### config.mk
export PLATFORM = asap7
export DESIGN_NAME = divider_32bit
export DESIGN_NICKNAME = d
export VERILOG_FILES = /design/src/rtl/divider_32bit.sv
export SDC_FILE = /design/constraint.sdc
export NUM_CORES = 1
export LEC_CHECK = 0
export ABC_AREA = 1
export BUFFER_PORTS_ARGS = -buffer_cell BUFx2_ASAP7_75t_R
export CAP_MARGIN = 20
export CORE_AREA = 1.5 1.5 31.5 31.7
export CORNER = WC
export CTS_CLUSTER_SIZE = 25
export DETAILED_ROUTE_END_ITERATION = 12
export DIE_AREA = 0 0 33 33.2
export GPL_TIMING_DRIVEN = 0
export PLACE_DENSITY_LB_ADDON = 0.1
export SETUP_SLACK_MARGIN = 2.0
export SLEW_MARGIN = 40
export SYNTH_ARGS = -nofsm -noshare
export SYNTH_HDL_FRONTEND = slang
export SYNTH_SLANG_ARGS = --single-unit
### constraint.sdc
# times in ps, capacitances in fF
create_clock -name clk -period 1330 [get_ports clk]
set_input_delay 199.5 -clock clk [delete_from_list [all_inputs] [get_ports clk]]
set_output_delay 199.5 -clock clk [all_outputs]
set_load 2 [all_outputs]
### src/rtl/divider_32bit.sv
// Iterative restoring divider for DIV/DIVU: one quotient bit per clock,
// sign fix-up in a final cycle, results held until the next done pulse.
module divider_32bit #(
  parameter int WIDTH = 32
) (
  input  logic             clk,
  input  logic             rst,
  input  logic             start,
  input  logic             is_signed,
  input  logic [WIDTH-1:0] data1,
  input  logic [WIDTH-1:0] data2,
  output logic [WIDTH-1:0] quotient,
  output logic [WIDTH-1:0] remainder,
  output logic             busy,
  output logic             done,
  output logic             div_by_zero,
  output logic             overflow
);

  typedef enum logic [1:0] {IDLE, RUN, FIX} state_t;

  state_t           state_q, state_d;
  logic [WIDTH-1:0] dvd_q, dvd_d;   // dividend magnitude, becomes quotient magnitude
  logic [WIDTH-1:0] dsr_q, dsr_d;
  logic [WIDTH-1:0] rem_q, rem_d;
  logic [5:0]       cnt_q, cnt_d;
  logic             qneg_q, qneg_d, rneg_q, rneg_d;
  logic             zero_q, zero_d, ovf_q, ovf_d;
  logic             busy_q, busy_d, done_q, done_d;
  logic             dbz_q, dbz_d, ovfl_q, ovfl_d;
  logic [WIDTH-1:0] quo_q, quo_d, rmd_q, rmd_d;

  logic             neg1, neg2;
  logic [WIDTH:0]   partial, trial;

  always_comb begin
    state_d = state_q;
    dvd_d   = dvd_q;
    dsr_d   = dsr_q;
    rem_d   = rem_q;
    cnt_d   = cnt_q;
    qneg_d  = qneg_q;
    rneg_d  = rneg_q;
    zero_d  = zero_q;
    ovf_d   = ovf_q;
    busy_d  = busy_q;
    done_d  = 1'b0;
    dbz_d   = dbz_q;
    ovfl_d  = ovfl_q;
    quo_d   = quo_q;
    rmd_d   = rmd_q;

    neg1 = is_signed & data1[WIDTH-1];
    neg2 = is_signed & data2[WIDTH-1];
    // Shifted partial remainder keeps its carry-out bit, so divisors above
    // 2^31 still compare correctly.
    partial = {rem_q, dvd_q[WIDTH-1]};
    trial   = partial - {1'b0, dsr_q};

    case (state_q)
      IDLE: begin
        if (start) begin
          zero_d  = (data2 == '0);
          // On divide-by-zero the raw dividend is kept for the remainder.
          dvd_d   = (neg1 && data2 != '0) ? -data1 : data1;
          dsr_d   = neg2 ? -data2 : data2;
          rem_d   = '0;
          cnt_d   = '0;
          qneg_d  = neg1 ^ neg2;
          rneg_d  = neg1;
          ovf_d   = is_signed && data1 == {1'b1, {(WIDTH-1){1'b0}}} && data2 == '1;
          busy_d  = 1'b1;
          dbz_d   = 1'b0;
          ovfl_d  = 1'b0;
          state_d = (data2 == '0) ? FIX : RUN;
        end
      end
      RUN: begin
        rem_d = trial[WIDTH] ? partial[WIDTH-1:0] : trial[WIDTH-1:0];
        dvd_d = {dvd_q[WIDTH-2:0], ~trial[WIDTH]};
        cnt_d = cnt_q + 6'd1;
        if (cnt_q == 6'(WIDTH-1)) state_d = FIX;
      end
      FIX: begin
        if (zero_q) begin
          quo_d = '1;
          rmd_d = dvd_q;
        end else begin
          quo_d = qneg_q ? -dvd_q : dvd_q;
          rmd_d = rneg_q ? -rem_q : rem_q;
        end
        dbz_d   = zero_q;
        ovfl_d  = ovf_q;
        done_d  = 1'b1;
        busy_d  = 1'b0;
        state_d = IDLE;
      end
      default: state_d = IDLE;
    endcase
  end

  always_ff @(posedge clk or posedge rst) begin
    if (rst) begin
      state_q <= IDLE;
      dvd_q   <= '0;
      dsr_q   <= '0;
      rem_q   <= '0;
      cnt_q   <= '0;
      qneg_q  <= 1'b0;
      rneg_q  <= 1'b0;
      zero_q  <= 1'b0;
      ovf_q   <= 1'b0;
      busy_q  <= 1'b0;
      done_q  <= 1'b0;
      dbz_q   <= 1'b0;
      ovfl_q  <= 1'b0;
      quo_q   <= '0;
      rmd_q   <= '0;
    end else begin
      state_q <= state_d;
      dvd_q   <= dvd_d;
      dsr_q   <= dsr_d;
      rem_q   <= rem_d;
      cnt_q   <= cnt_d;
      qneg_q  <= qneg_d;
      rneg_q  <= rneg_d;
      zero_q  <= zero_d;
      ovf_q   <= ovf_d;
      busy_q  <= busy_d;
      done_q  <= done_d;
      dbz_q   <= dbz_d;
      ovfl_q  <= ovfl_d;
      quo_q   <= quo_d;
      rmd_q   <= rmd_d;
    end
  end

  assign quotient    = quo_q;
  assign remainder   = rmd_q;
  assign busy        = busy_q;
  assign done        = done_q;
  assign div_by_zero = dbz_q;
  assign overflow    = ovfl_q;

endmodule

After elaboration in Yosys (flattened, before gate mapping)
Index checks and enable logic that the tools add are counted.
{"block": "totals", "reg_bits": 176, "inputBits": 68, "output_inout_bits": 68, "elab_cells": 67}
{"block": "classes", "n_addsub": 6, "eq_ne": 7, "n_mux": 23, "n_bitwise": 4, "reduce_logical": 12}
{"op": "32-bit 2-to-1 mux", "n": 9}
{"op": "32-bit negation", "n": 4}
{"op": "32-bit case mux with 2 select lines", "n": 2}
{"op": "32-bit equality test, second input constant", "n": 2}
{"op": "33-bit by 32-bit subtractor with 33-bit output", "n": 1}
{"op": "32-bit zero test", "n": 1}
{"op": "32-bit nonzero test", "n": 1}
{"op": "6-bit case mux with 2 select lines", "n": 1}
{"op": "2-bit AND reduction", "n": 4}
{"op": "6-bit by 1-bit adder with 6-bit output, second input constant", "n": 1}
{"op": "6-bit by 5-bit equality test with 1-bit output, second input constant", "n": 1}
{"op": "2-bit 2-to-1 mux", "n": 3}
{"op": "6-bit 2-to-1 mux", "n": 1}
{"op": "1-bit case mux with 2 select lines", "n": 3}
{"op": "2-bit inequality test, second input constant", "n": 2}
{"op": "2-bit case mux with 2 select lines", "n": 1}
{"op": "2-bit nonzero test", "n": 2}
{"op": "1-bit logical AND", "n": 3}
{"op": "1-bit 2-to-1 mux", "n": 3}
{"op": "1-bit AND", "n": 2}
{"op": "2-bit by 1-bit equality test with 1-bit output, second input constant", "n": 1}
{"op": "2-bit equality test, second input constant", "n": 1}
{"op": "2-bit zero test", "n": 1}
{"op": "1-bit NOT", "n": 1}
{"op": "1-bit XOR", "n": 1}

Depth between registers and ports, before layout
Gate-level depths: netlist (run 1).
{"block": "logic_depth", "depth_word": 5, "depth_mapped": 15, "depth_no_buf": 14}

Worst setup path before layout (run 1)
Ideal clock, no wire load.
{"block": "synth_path", "kind": "input port to flip-flop", "startpoint": "input port data2[0]", "endpoint": "register dvd_q[21]", "setup_time_ps": 37.1, "arrival_time_ps": 587.9, "t_required_ps": 1292.9, "slack_ps": 705.1, "stages": 11, "path_buffers": 1, "cell_sequence": "NOR2x1 -> NAND3x1 -> NOR2x1 -> NAND3x1 -> NOR2x1 -> AND2x2 -> AOI21x1 -> BUFx3 -> AND3x1 -> NOR3x1 -> OAI21x1"}
{"block": "synth_between", "elab_chain_cells": 5}
{"element": "from (decl)", "line": "11", "rtl": "input logic [WIDTH-1:0] data2,"}
{"element": "32-bit nonzero test", "line": "65", "rtl": "dvd_d = (neg1 && data2 != '0) ? -data1 : data1;"}
{"element": "1-bit logical AND", "line": "65"}
{"element": "32-bit 2-to-1 mux", "line": "65"}
{"element": "32-bit 2-to-1 mux", "line": "62", "rtl": "if (start) begin"}
{"element": "32-bit case mux with 2 select lines", "line": "60", "rtl": "case (state_q)"}
{"element": "to (signal assigned)", "line": "121", "rtl": "dvd_q <= dvd_d;"}
{"element": "to (decl)", "line": "23", "rtl": "logic [WIDTH-1:0] dvd_q, dvd_d;"}
Every way passes these cells. The select of a mux whose other input is x is not followed.
A chain may end at the register's enable or synchronous reset.

Worst setup path in the final report (run 1)
{"block": "layout_path", "startpoint": "register rem_q[0]", "endpoint": "register rem_q[28]"}
{"block": "layout_between", "elab_chain_cells": 3}
{"element": "from (decl)", "line": "25", "rtl": "logic [WIDTH-1:0] rem_q, rem_d;"}
{"element": "from (signal assigned)", "line": "123", "rtl": "rem_q <= rem_d;"}
{"element": "33-bit by 32-bit subtractor with 33-bit output", "line": "58", "rtl": "trial = partial - {1'b0, dsr_q};"}
{"element": "32-bit 2-to-1 mux", "line": "79", "rtl": "rem_d = trial[WIDTH] ? partial[WIDTH-1:0] : trial[WIDTH-1:0];"}
{"element": "32-bit case mux with 2 select lines", "line": "60"}
Every way passes these cells.

==> run summary, run 1 <==
Die W -> 33 um
antenna viol nets, final -> 0
# diodes -> 0
clock sink total -> 176
CP required -> 1415 ps
commonest non-fill, non-tap cells in the layout -> INVx1 (262), OAI21x1 (220), BUFx2 (188)
Slew @ Worst Pin -> 152.7 ps
PwrDens -> 4751 nW/um^2
CP max FO -> 10
TritonCTS clock tree -> done
RSZ-0062 raised after global routing -> false
Initial Utilization -> 24.83%
post-detail-place hpwl -> 6172 um
Avg Cell Area, Syn -> 0.1235 um^2
multi-input combinational cell area -> 137.9 um^2
commonest non-fill, non-tap cell in the layout -> INVx1
setup ws final -> 627.6 ps
row count -> 111
Final Slew Violations -> 0
Clock Root Buffer -> BUFx8
pin count of the biggest net entering global routing -> 22
Worst Hold Depth -> 1
status -> finished clean
worst clock skew -> 11.54 ps
min-delay worst type -> register to register
MaxCap Viol Count -> 0
Place WS -> 560.7 ps
critical path class -> register to register
H-tree depth -> 4
worst-path cell chain -> INVx1 -> FAx1 -> INVx1 -> NAND2x1 -> AOI21x1 -> NAND2x2 -> AOI21x1 -> OAI21x1 -> AO21x2 -> NAND2x2 -> BUFx6f -> BUFx6f -> OAI21x1 -> OAI21x1
io pins -> 136
first-pass GRT wire length -> 10,330 um
Design Area, Final -> 258.6 um^2
Area growth syn-to-layout -> 15.96%
final worst-path cycle share -> 52.81%
Sw Share -> 48.95%
clock-pin slew on the worst setup and hold paths -> 21 ps
Internal Power -> 0.6248 mW
crit path buf inv count -> 4
Slowest cell on crit path -> DFFASRHQNx1
IO Port Bufs -> 135
placer congestion estimate -> 0.5845
combinational power share -> 68.0%
number of cells on the critical path -> 14
CP dominant cell by count -> OAI21x1
Iter 0 DRT Violations -> 298
placed inst area -> 251.4 um^2
final wirelength -> 7349 um
Distinct cells, synth -> 44
Pre-antenna DRT Iters -> 4
Arrival @ worst endpoint -> 788 ps
Seq/Total Area, Yosys -> 29.92%
CP delay by family, top -> compound AO/OA/AOI/OAI gates
Mapped Area -> 223.0 um^2
FF/Latch Area -> 66.72 um^2
FILL cells -> 4,382
yosys warns -> 1
average routed wire per standard cell -> 3.016 um
synthesized flop and latch total -> 176
Inserted Clock Buffers -> 17
post-route DRC violation count -> 0
Slew headroom -> 52.27%
Final min period -> 702.4 ps
vias -> 17,440
setup bufs post-CTS -> 0
Gate Count Post-Synth -> 1,806
clock power share -> 11.2%
GRT Total Usage -> 7.982%
average vias per placed instance -> 7.158
global route overflow -> 0
Worst setup EP type -> register
Worst path max stage delay -> 116 ps
final count of hold timing violations -> 0
area of the core -> 898.2 um^2
fmax -> 1.424 GHz
P_sw -> 0.6014 mW
Worst Reg-to-Reg Cells -> 14
Sequential Power Share -> 20.8%
Final setup viols -> 0
Die Y -> 33.20 um
Startpoint Class -> register
layout cell share with drive strength beyond 1 -> 26.12%
CTS resizes -> 0
CTS Buffer Depth -> 2
vias in the first global route -> 15,350
post-layout net count -> 2,216
Leak -> 2478 nW
clock insertion delay at the later pin of the skew report -> 123 ps
CTS Hold Bufs -> 0
Peak VDD IR -> 1.561 mV
die area -> 1096 um^2
worst paths after layout:
path / from / to / slack, ps
max: rem_q[0] / rem_q[28] / 628
min: quotient[9] / quotient[9] / 85
max reg2reg: rem_q[0] / rem_q[28] / 628
min reg2reg: quotient[9] / quotient[9] / 85
max in group asynchronous: rst / dvd_q[12] / 1031
min in group asynchronous: rst / rem_q[5] / 93
power groups by stage:
| stage | clock network [mW] | registers [mW] | logic (mW) |
|---|---|---|---|
| floorplan | 0 | 0.245 | 0.697 |
| global placement | 0 | 0.261 | 0.838 |
| detailed placement | 0 | 0.259 | 0.842 |
| CTS | 0.140 | 0.257 | 0.844 |
| global route | 0.144 | 0.260 | 0.884 |
| finish | 0.137 | 0.255 | 0.836 |
stage by stage:
| stage | hold WS (ps) | cells | TNS (ps) | utilization, % | power [mW] |
|---|---|---|---|---|---|
| after floorplan | 79.58 | 1981 | 0 | - | 0.9416 |
| after global placement | 84.56 | 2394 | -19068 | 27.68 | 1.099 |
| after detailed placement | 85.81 | 2406 | 0 | 27.99 | 1.101 |
| after CTS | 85.71 | 2437 | 0 | 28.79 | 1.240 |
| after global routing | 83.57 | 2437 | 0 | 28.79 | 1.288 |
| final | 84.76 | 2437 | 0 | 28.79 | 1.229 |
registers in the layout, summed over array words and instances, names as in the netlist:
signal and cells:
dsr_q 32, qneg_q 1, state_q 2, cnt_q 6
busy 1, remainder 32, zero_q 1, overflow 1
rem_q 32, div_by_zero 1, quotient 32, ovf_q 1
rneg_q 1, dvd_q 32, done 1
final cells by class:
class | instances | area share (%)
flip-flops and latches | 176 | 25.80
multi-input cells | 1285 | 53.33
clock buffers | 22 | 2.373
repair buffers | 147 | 4.854
well taps | 278 | 3.135
tie cells | 176 | 2.977
clock inverters | 9 | 0.4228
inverters | 270 | 4.628
plain buffers | 74 | 2.481
Yosys cell counts, drive strengths merged:
master	n	area [um^2]
AO221	5	0.7290
OAI22	8	1.166
OR5	2	0.2333
OA211	2	0.2333
NOR2	170	14.99
OA22	6	0.8748
AND2	106	9.506
NOR3	13	2.085
OR4	7	0.7144
FA	1	0.2041
AND4	16	1.633
AND5	1	0.1166
XNOR2	44	7.100
AO22	10	1.312
AOI21	79	9.215
NAND2	181	16.18
NAND3	25	4.010
BUF	74	6.415
OR3	21	1.837
AO32	4	0.4666
INV	270	11.91
OA21	63	6.430
AND3	47	4.112
DFFASRHQN	176	66.72
AO21	142	12.44
TIEHI	1	0.04374
MAJ	5	0.6561
OR2	11	0.9623
OAI21	220	25.66
AOI211	6	1.050
XOR2	61	9.783
AOI22	29	4.228
metal layers:
metal  track usage [%]  vias up  wire, um
M7                   0        -         0
M6                   0        0         0
M5               1.755        0       162
M4               1.606      125       401
M3               15.00      657      3379
M2               20.65    10260      3406
M1                   -     6401         -
kinds of logic after synthesis:
kind of cell,after synthesis,synth area share [%]
buf+inv,344,8.218
simple gates,600,25.28
other cells,1,0.01961
compound gates,574,28.61
flops,176,29.92
xor+xnor,105,7.571
fa+ha+maj,6,0.3857
worst reg2reg max path, delay by kind of cell, from the launching register on:
kind | cells | stage delay, ps
compound gates | 6 | 225
buf+inv | 4 | 186
flops | 1 | 116
simple gates | 3 | 90
fa+ha+maj | 1 | 50
Note: power is estimated with default switching activity, not from simulation.
==> inputs of run 2 (changes only) <==
Clock period 1330 ps to 618 ps, I/O delays scaled along.
==> run 2 against run 1 <==
Net effect:
- sequential power grew 110%
- register-to-register slack worse by 620 ps
- critical path depth is 1 lower
- worst setup slack worse by 620 ps
- die area stayed put
- utilization is 0.33 points higher
- clock skew fell by 0.76 ps
- clock power increased by 110%
- highest routed layer unchanged
==> run summary, run 2 (synthesis gave the netlist of run 1 again) <==
CP dominant cell by count -> OAI21x1
PwrDens -> 10,340 nW/um^2 (+120%)
Sw Share -> 48.38% (-0.56 points)
final count of hold timing violations -> 0 (unchanged)
Slowest cell on crit path -> DFFASRHQNx1
Worst setup EP type -> register
min-delay worst type -> input pin to async pin
IO Port Bufs -> 135 (unchanged)
H-tree depth -> 4 (unchanged)
clock power share -> 10.8% (-0.4 points)
CTS Buffer Depth -> 2 (unchanged)
Sequential Power Share -> 20.0% (-0.8 points)
post-layout net count -> 2,247 (+1.4%)
Area growth syn-to-layout -> 17.29%
CP delay by family, top -> compound AO/OA/AOI/OAI gates
combinational power share -> 69.3% (+1.3 points)
first-pass GRT wire length -> 10,360 um (+0.31%)
Leak -> 2533 nW (+2.2%)
Die W -> 33 um (unchanged)
antenna viol nets, final -> 0 (unchanged)
MaxCap Viol Count -> 0 (unchanged)
Inserted Clock Buffers -> 17 (unchanged)
Final min period -> 611.8 ps (-90.52 ps)
Cells after DPL -> 2,402 (-0.17%)
critical path class -> register to register
post-route insts no fill -> 2,467 (+1.2%)
Peak VDD IR -> 3.267 mV (+110%)
placer congestion estimate -> 0.5814 (-0.53%)
commonest non-fill, non-tap cell in the layout -> INVx1
setup TNS -> 0 ps (unchanged)
worst-path cell chain -> XOR2x2 -> INVx2 -> NAND2x1 -> INVx1 -> AOI21x1 -> OAI21x1 -> OAI21x1 -> AO21x2 -> NAND2x2 -> BUFx6f -> BUFx3 -> AND2x2 -> OAI21x1
vias -> 17,460 (+0.092%)
setup slack, reg-to-reg -> 6 ps (-621 ps)
CP required -> 702 ps (-714 ps)
vias in the first global route -> 15,240 (-0.67%)
CP max FO -> 6 (-4)
Iter 0 DRT Violations -> 235 (-21%)
Die Y -> 33.20 um (unchanged)
commonest non-fill, non-tap cells in the layout -> INVx1 (252), OAI21x1 (220), BUFx2 (213)
pin count of the biggest net entering global routing -> 33 (+50%)
io pins -> 136 (unchanged)
status -> finished clean
Design Area, Final -> 261.6 um^2 (+1.1%)
Pre-antenna DRT Iters -> 3 (-1)
global route overflow -> 0 (unchanged)
clock-pin slew on the worst setup and hold paths -> 22 ps (about the same)
area of the core -> 898.2 um^2 (unchanged)
GRT Total Usage -> 8.011% (+0.029 points)
average vias per placed instance -> 7.077 (-1.1%)
total power draw -> 2.705 mW (+120%)
row count -> 111 (unchanged)
post-detail-place hpwl -> 6124 um (-0.76%)
placed inst area -> 250.7 um^2 (-0.25%)
clock insertion delay at the later pin of the skew report -> 123 ps (about the same)
Initial Utilization -> 24.83% (unchanged)
crit path buf inv count -> 4 (unchanged)
crit path capture -> rem_q[11]
Startpoint Class -> register
Arrival @ worst endpoint -> 696 ps (-92 ps)
Slew headroom -> 50.63% (-1.6 points)
Final Slew Violations -> 0 (unchanged)
P_sw -> 1.309 mW (+120%)
die area -> 1096 um^2 (unchanged)
average routed wire per standard cell -> 2.993 um (-0.76%)
Slew @ Worst Pin -> 158.0 ps (+5.259 ps)
TritonCTS clock tree -> done
post-route DRC violation count -> 0 (unchanged)
layout cell share with drive strength beyond 1 -> 27.73% (+1.6 points)
clock sink total -> 176 (unchanged)
final worst-path cycle share -> 99.00% (+46 points)
# diodes -> 0 (unchanged)
crit path from -> dsr_q[14]
fmax -> 1.634 GHz (+15%)
Worst Reg-to-Reg Cells -> 13 (-1)
WHS -> 9.462 ps (-75.30 ps)
final wirelength -> 7383 um (+0.46%)
number of cells on the critical path -> 13 (-1)
Clock Root Buffer -> BUFx8
Internal Power -> 1.394 mW (+120%)
worst clock skew -> 10.78 ps (-0.7561 ps)
Final setup viols -> 0 (unchanged)
RSZ-0062 raised after global routing -> true
FILL cells -> 4,476 (+2.1%)
FF-to-FF Start -> dsr_q[14]
Worst path max stage delay -> 113 ps (-3 ps)
RR Endpoint -> rem_q[11]
-- run 2: what timing repair did --
action | 4_1_cts | 5_1_grt
hold buffers | 1 | 0
gates cloned | 1 | 0
pin swaps | 9 | 8
setup endpoints to repair | 63 | 35
hold endpoints to repair | 11 | 0
resized for setup | 17 | 12
setup buffers | 13 | 20
-- run 2: power groups by stage --
stage / registers, mW / logic [mW] / clock network, mW
floorplan: 0.525 / 1.50 / 0
global placement: 0.558 / 1.80 / 0
detailed placement: 0.556 / 1.81 / 0
CTS: 0.549 / 1.85 / 0.297
global route: 0.550 / 1.98 / 0.306
finish: 0.540 / 1.87 / 0.292
-- run 2: area by class of cell --
cell class | instances | area (um^2) | share of cell area (%)
Clock inverter | 6 | 0.5832 | 0.2230
Tap cell | 278 | 8.106 | 3.099
Timing Repair Buffer | 178 | 14.86 | 5.680
Clock buffer | 24 | 6.313 | 2.414
Inverter | 270 | 12.16 | 4.649
Tie cell | 176 | 7.698 | 2.943
Multi-Input combinational cell | 1285 | 138.5 | 52.94
Sequential cell | 176 | 66.72 | 25.51
Buffer | 74 | 6.663 | 2.547
-- run 2: through the flow --
stage               setup WS [ps]  utilization (%)
floorplan                   11.97                -
global placement           -128.4            27.68
detailed placement         -80.04            27.92
CTS                        -15.16            28.89
global route               -12.79            29.12
finish                      6.150            29.12
-- run 2: worst min-delay path by stage --
stage                 startpoint            to  slack (ps)  cells past startpoint
floorplan           remainder[1]  remainder[1]          80                      1
CTS                          rst      dvd_q[5]           2                      3
global route                 rst      dvd_q[5]           2                      3
finish                       rst      dvd_q[5]           9                      3
detailed placement  quotient[15]  quotient[15]          84                      1
global placement    quotient[15]  quotient[15]          85                      1
-- run 2: tightest hold or removal path: cells and delay by family --
family / cells / cell delay [ps]
buffers and inverters: 3 / 77
-- run 2: routing by layer --
layer  track usage (%)  wire length, um  up-vias
M7                   0                0        -
M6                   0                0        0
M5               1.264              117        0
M4               2.037              426      110
M3               15.14             3420      668
M2               20.68             3419    10220
M1                   -                -     6461
==> inputs of run 3 (changes only) <==
Settings changed: ABC_AREA 1 to unset, CORE_AREA 1.5 1.5 31.5 31.7 to 1.5 1.5 30.1 30.3, DIE_AREA 0 0 33 33.2 to 0 0 31.6 31.8, HOLD_SLACK_MARGIN set to 15.0.
==> run 3 against run 2 <==
Net effect:
- the flow now finishes with violations (setup timing)
- die area shrank 8.3%
- global-route usage grew 0.19 points
- synthesized cell count shrank 17%
- clock skew shrank 0.82 ps
- critical path depth shrank 2
- wire length shrank 6.2%
- non-clock buffer count grew 45
- worst hold slack gained 27 ps
==> run summary, run 3 <==
fmax -> 1.483 GHz (-9.3%)
failing checks -> setup timing
commonest non-fill, non-tap cells in the layout -> BUFx2 (248), DFFASRHQNx1 (176), TIEHIx1 (176)
Final min period -> 674.5 ps (+62.67 ps)
PwrDens -> 10,050 nW/um^2 (-2.8%)
top-count cell post-synth -> DFFASRHQNx1
vias in the first global route -> 14,230 (-6.6%)
placer congestion estimate -> 0.5657 (-2.7%)
setup ws final -> -56.52 ps (-62.67 ps)
Area growth syn-to-layout -> 19.84%
Seq/Total Area, Yosys -> 32.99% (+3.1 points)
Inserted Clock Buffers -> 17 (unchanged)
Clock Root Buffer -> BUFx8
Avg Cell Area, Syn -> 0.1350 um^2 (+9.3%)
average vias per placed instance -> 7.403 (+4.6%)
IO Port Bufs -> 135 (unchanged)
critical path class -> register to register
Startpoint Class -> register
io pins -> 136 (unchanged)
total power draw -> 2.437 mW (-9.9%)
post-synth top area cell -> DFFASRHQNx1
average routed wire per standard cell -> 3.221 um (+7.6%)
clock insertion delay at the later pin of the skew report -> 121 ps (-2 ps)
Worst Reg-to-Reg Cells -> 11 (-2)
status -> finished, violations left
antenna viol nets, final -> 0 (unchanged)
M2 Routed Length -> 3062 um (-10%)
MaxCap Viol Count -> 0 (unchanged)
post-route DRC violation count -> 0 (unchanged)
Final setup viols -> 33 (+33)
final worst-path cycle share -> 109.1% (+10 points)
RSZ-0062 raised after global routing -> true
Leak -> 2658 nW (+4.9%)
GRT Total Usage -> 8.205% (+0.19 points)
Final Slew Violations -> 0 (unchanged)
Peak VDD IR -> 2.893 mV (-11%)
min-delay worst type -> input pin to register
yosys warns -> 1 (unchanged)
Arrival @ worst endpoint -> 760 ps (+65 ps)
Gate Count Post-Synth -> 1,498 (-17%)
Die Y -> 31.80 um (-4.2%)
H-tree depth -> 4 (unchanged)
final count of hold timing violations -> 0 (unchanged)
area of the core -> 817.6 um^2 (-9.0%)
layout cell share with drive strength beyond 1 -> 43.68% (+16 points)
global route overflow -> 0 (unchanged)
top_reg_cell synth -> DFFASRHQNx1
post-layout net count -> 1,942 (-14%)
Worst Hold Depth -> 4
Cells after DPL -> 2,080 (-13%)
CP max FO -> 6 (unchanged)
CTS Buffer Depth -> 2 (unchanged)
vias -> 15,920 (-8.8%)
final wirelength -> 6926 um (-6.2%)
FILL cells -> 3,997 (-11%)
first-pass GRT wire length -> 9739 um (-6.0%)
Worst setup EP type -> register
post-route insts no fill -> 2,150 (-13%)
top cells by count, synth -> DFFASRHQNx1 (176), INVx1 (154), XNOR2x2 (119)
worst clock skew -> 9.960 ps (-0.8242 ps)
TritonCTS clock tree -> done
row count -> 106 (-4.5%)
Slew @ Worst Pin -> 130.1 ps (-27.94 ps)
Distinct cells, synth -> 46 (+4.5%)
pin count of the biggest net entering global routing -> 33 (unchanged)
DR WL M4 -> 334 um (-22%)
clock-pin slew on the worst setup and hold paths -> 21 ps (about the same)
Mapped Area -> 202.2 um^2 (-9.3%)
Final Util -> 29.64% (+0.52 points)
die area -> 1005 um^2 (-8.3%)
WHS -> 36.46 ps (+27.00 ps)
M3 routed WL -> 3386 um (-0.99%)
most area-consuming cells after synthesis -> DFFASRHQNx1 (33%), XNOR2x2 (9.4%), OA21x2 (5.5%), AO21x1 (4.1%), AND2x2 (3.8%)
Initial Utilization -> 24.74% (-0.094 points)
Iter 0 DRT Violations -> 354 (+51%)
commonest non-fill, non-tap cell in the layout -> BUFx2
clock sink total -> 176 (unchanged)
post-detail-place hpwl -> 5508 um (-10%)
ys async rst share -> 100.0% (unchanged)
Pre-antenna DRT Iters -> 4 (+1)
CP required -> 704 ps (+2 ps)
synthesized flop and latch total -> 176 (unchanged)
Synth top area share -> 32.99% (+3.1 points)
# diodes -> 0 (unchanged)
Die W -> 31.60 um (-4.2%)
Slew headroom -> 59.36% (+8.7 points)
==> run 3: cell types whose count changed in the layout (fill, tap and decap cells not counted), moves of 35 or more <==
cell,before,now
AO21x1,141,93
BUFx2,213,248
XNOR2x2,41,119
NAND2x1,173,50
AOI21x1,79,22
OA21x2,63,108
INVx1,252,147
OR3x1,21,72
OAI21x1,220,65
NOR2x1,168,18
==> run 3: logic make-up (layout without fill, tap and decap cells) <==
family          after synthesis  after routing  synth area share [%]
compound gates              452            452                 26.08
simple gates                407            407                 18.52
buf+inv                     281            491                 8.061
flops                       176            176                 32.99
xor+xnor                    167            168                 13.38
fa+ha+maj                    14             14                0.9445
other cells                   1            176               0.02163
==> run 3: stage by stage <==
stage	instance area (um^2)	TNS, ps	setup WS, ps
global route	242.3	-2172	-73.53
finish	242.3	-1511	-56.52
floorplan	210.3	-1458	-50.36
global placement	227.9	-27153	-158.5
detailed placement	229.9	-9292	-156.7
CTS	241.3	-1681	-58.89
==> run 3: final timing paths <==
check	end	from	slack, ps
max	rem_q[24]	rem_q[20]	-57
min	dsr_q[31]	data2[31]	36
max reg2reg	rem_q[24]	rem_q[20]	-57
min reg2reg	quotient[14]	quotient[14]	83
max in group asynchronous	dvd_q[2]	rst	426
min in group asynchronous	remainder[16]	rst	39
==> run 3: worst max-delay path: stages (launching register included) <==
cell,delay (ps)
DFFASRHQNx1,125
INVx2,43
OA211x2,56
OA211x2,54
OR4x1,61
OA211x2,51
AO211x2,44
BUFx6f,29
XNOR2x1,49
BUFx6f,48
AO32x1,39
AO31x2,37
==> run 3: area by class of cell <==
type	instances	area [um^2]	share of cell area (%)
tie cells	176	7.698	3.177
repair buffers	202	17.15	7.075
plain buffers	95	8.165	3.369
clock inverters	8	0.8602	0.3550
clock buffers	22	6.240	2.575
inverters	164	7.552	3.116
flip-flops and latches	176	66.72	27.53
multi-input cells	1041	120.2	49.60
well taps	266	7.757	3.201
==> run 3: timing repair <==
item                                    4_1_cts  5_1_grt
pin swaps                                    37       30
endpoints found under the setup margin       62       44
hold buffers                                  3        0
setup buffers                                39       14
gates cloned                                  5        2
endpoints found under the hold margin        58        0
resized for setup                            63        4
==> run 3: power breakdown <==
group	total [mW]	switching, mW	internal, mW
clock network	0.297	0.121	0.175
logic	1.57	0.735	0.828
registers	0.575	0.148	0.426
total	2.44	1.00	1.43
==> run 3: routing by layer <==
layer,vias up,track usage [%],part of all wire (%)
M1,5772,-,-
M2,9446,19.74,44
M3,602,16.65,49
M4,96,1.710,4.8
M5,0,1.680,2.1
M6,0,0,0
M7,-,0,0
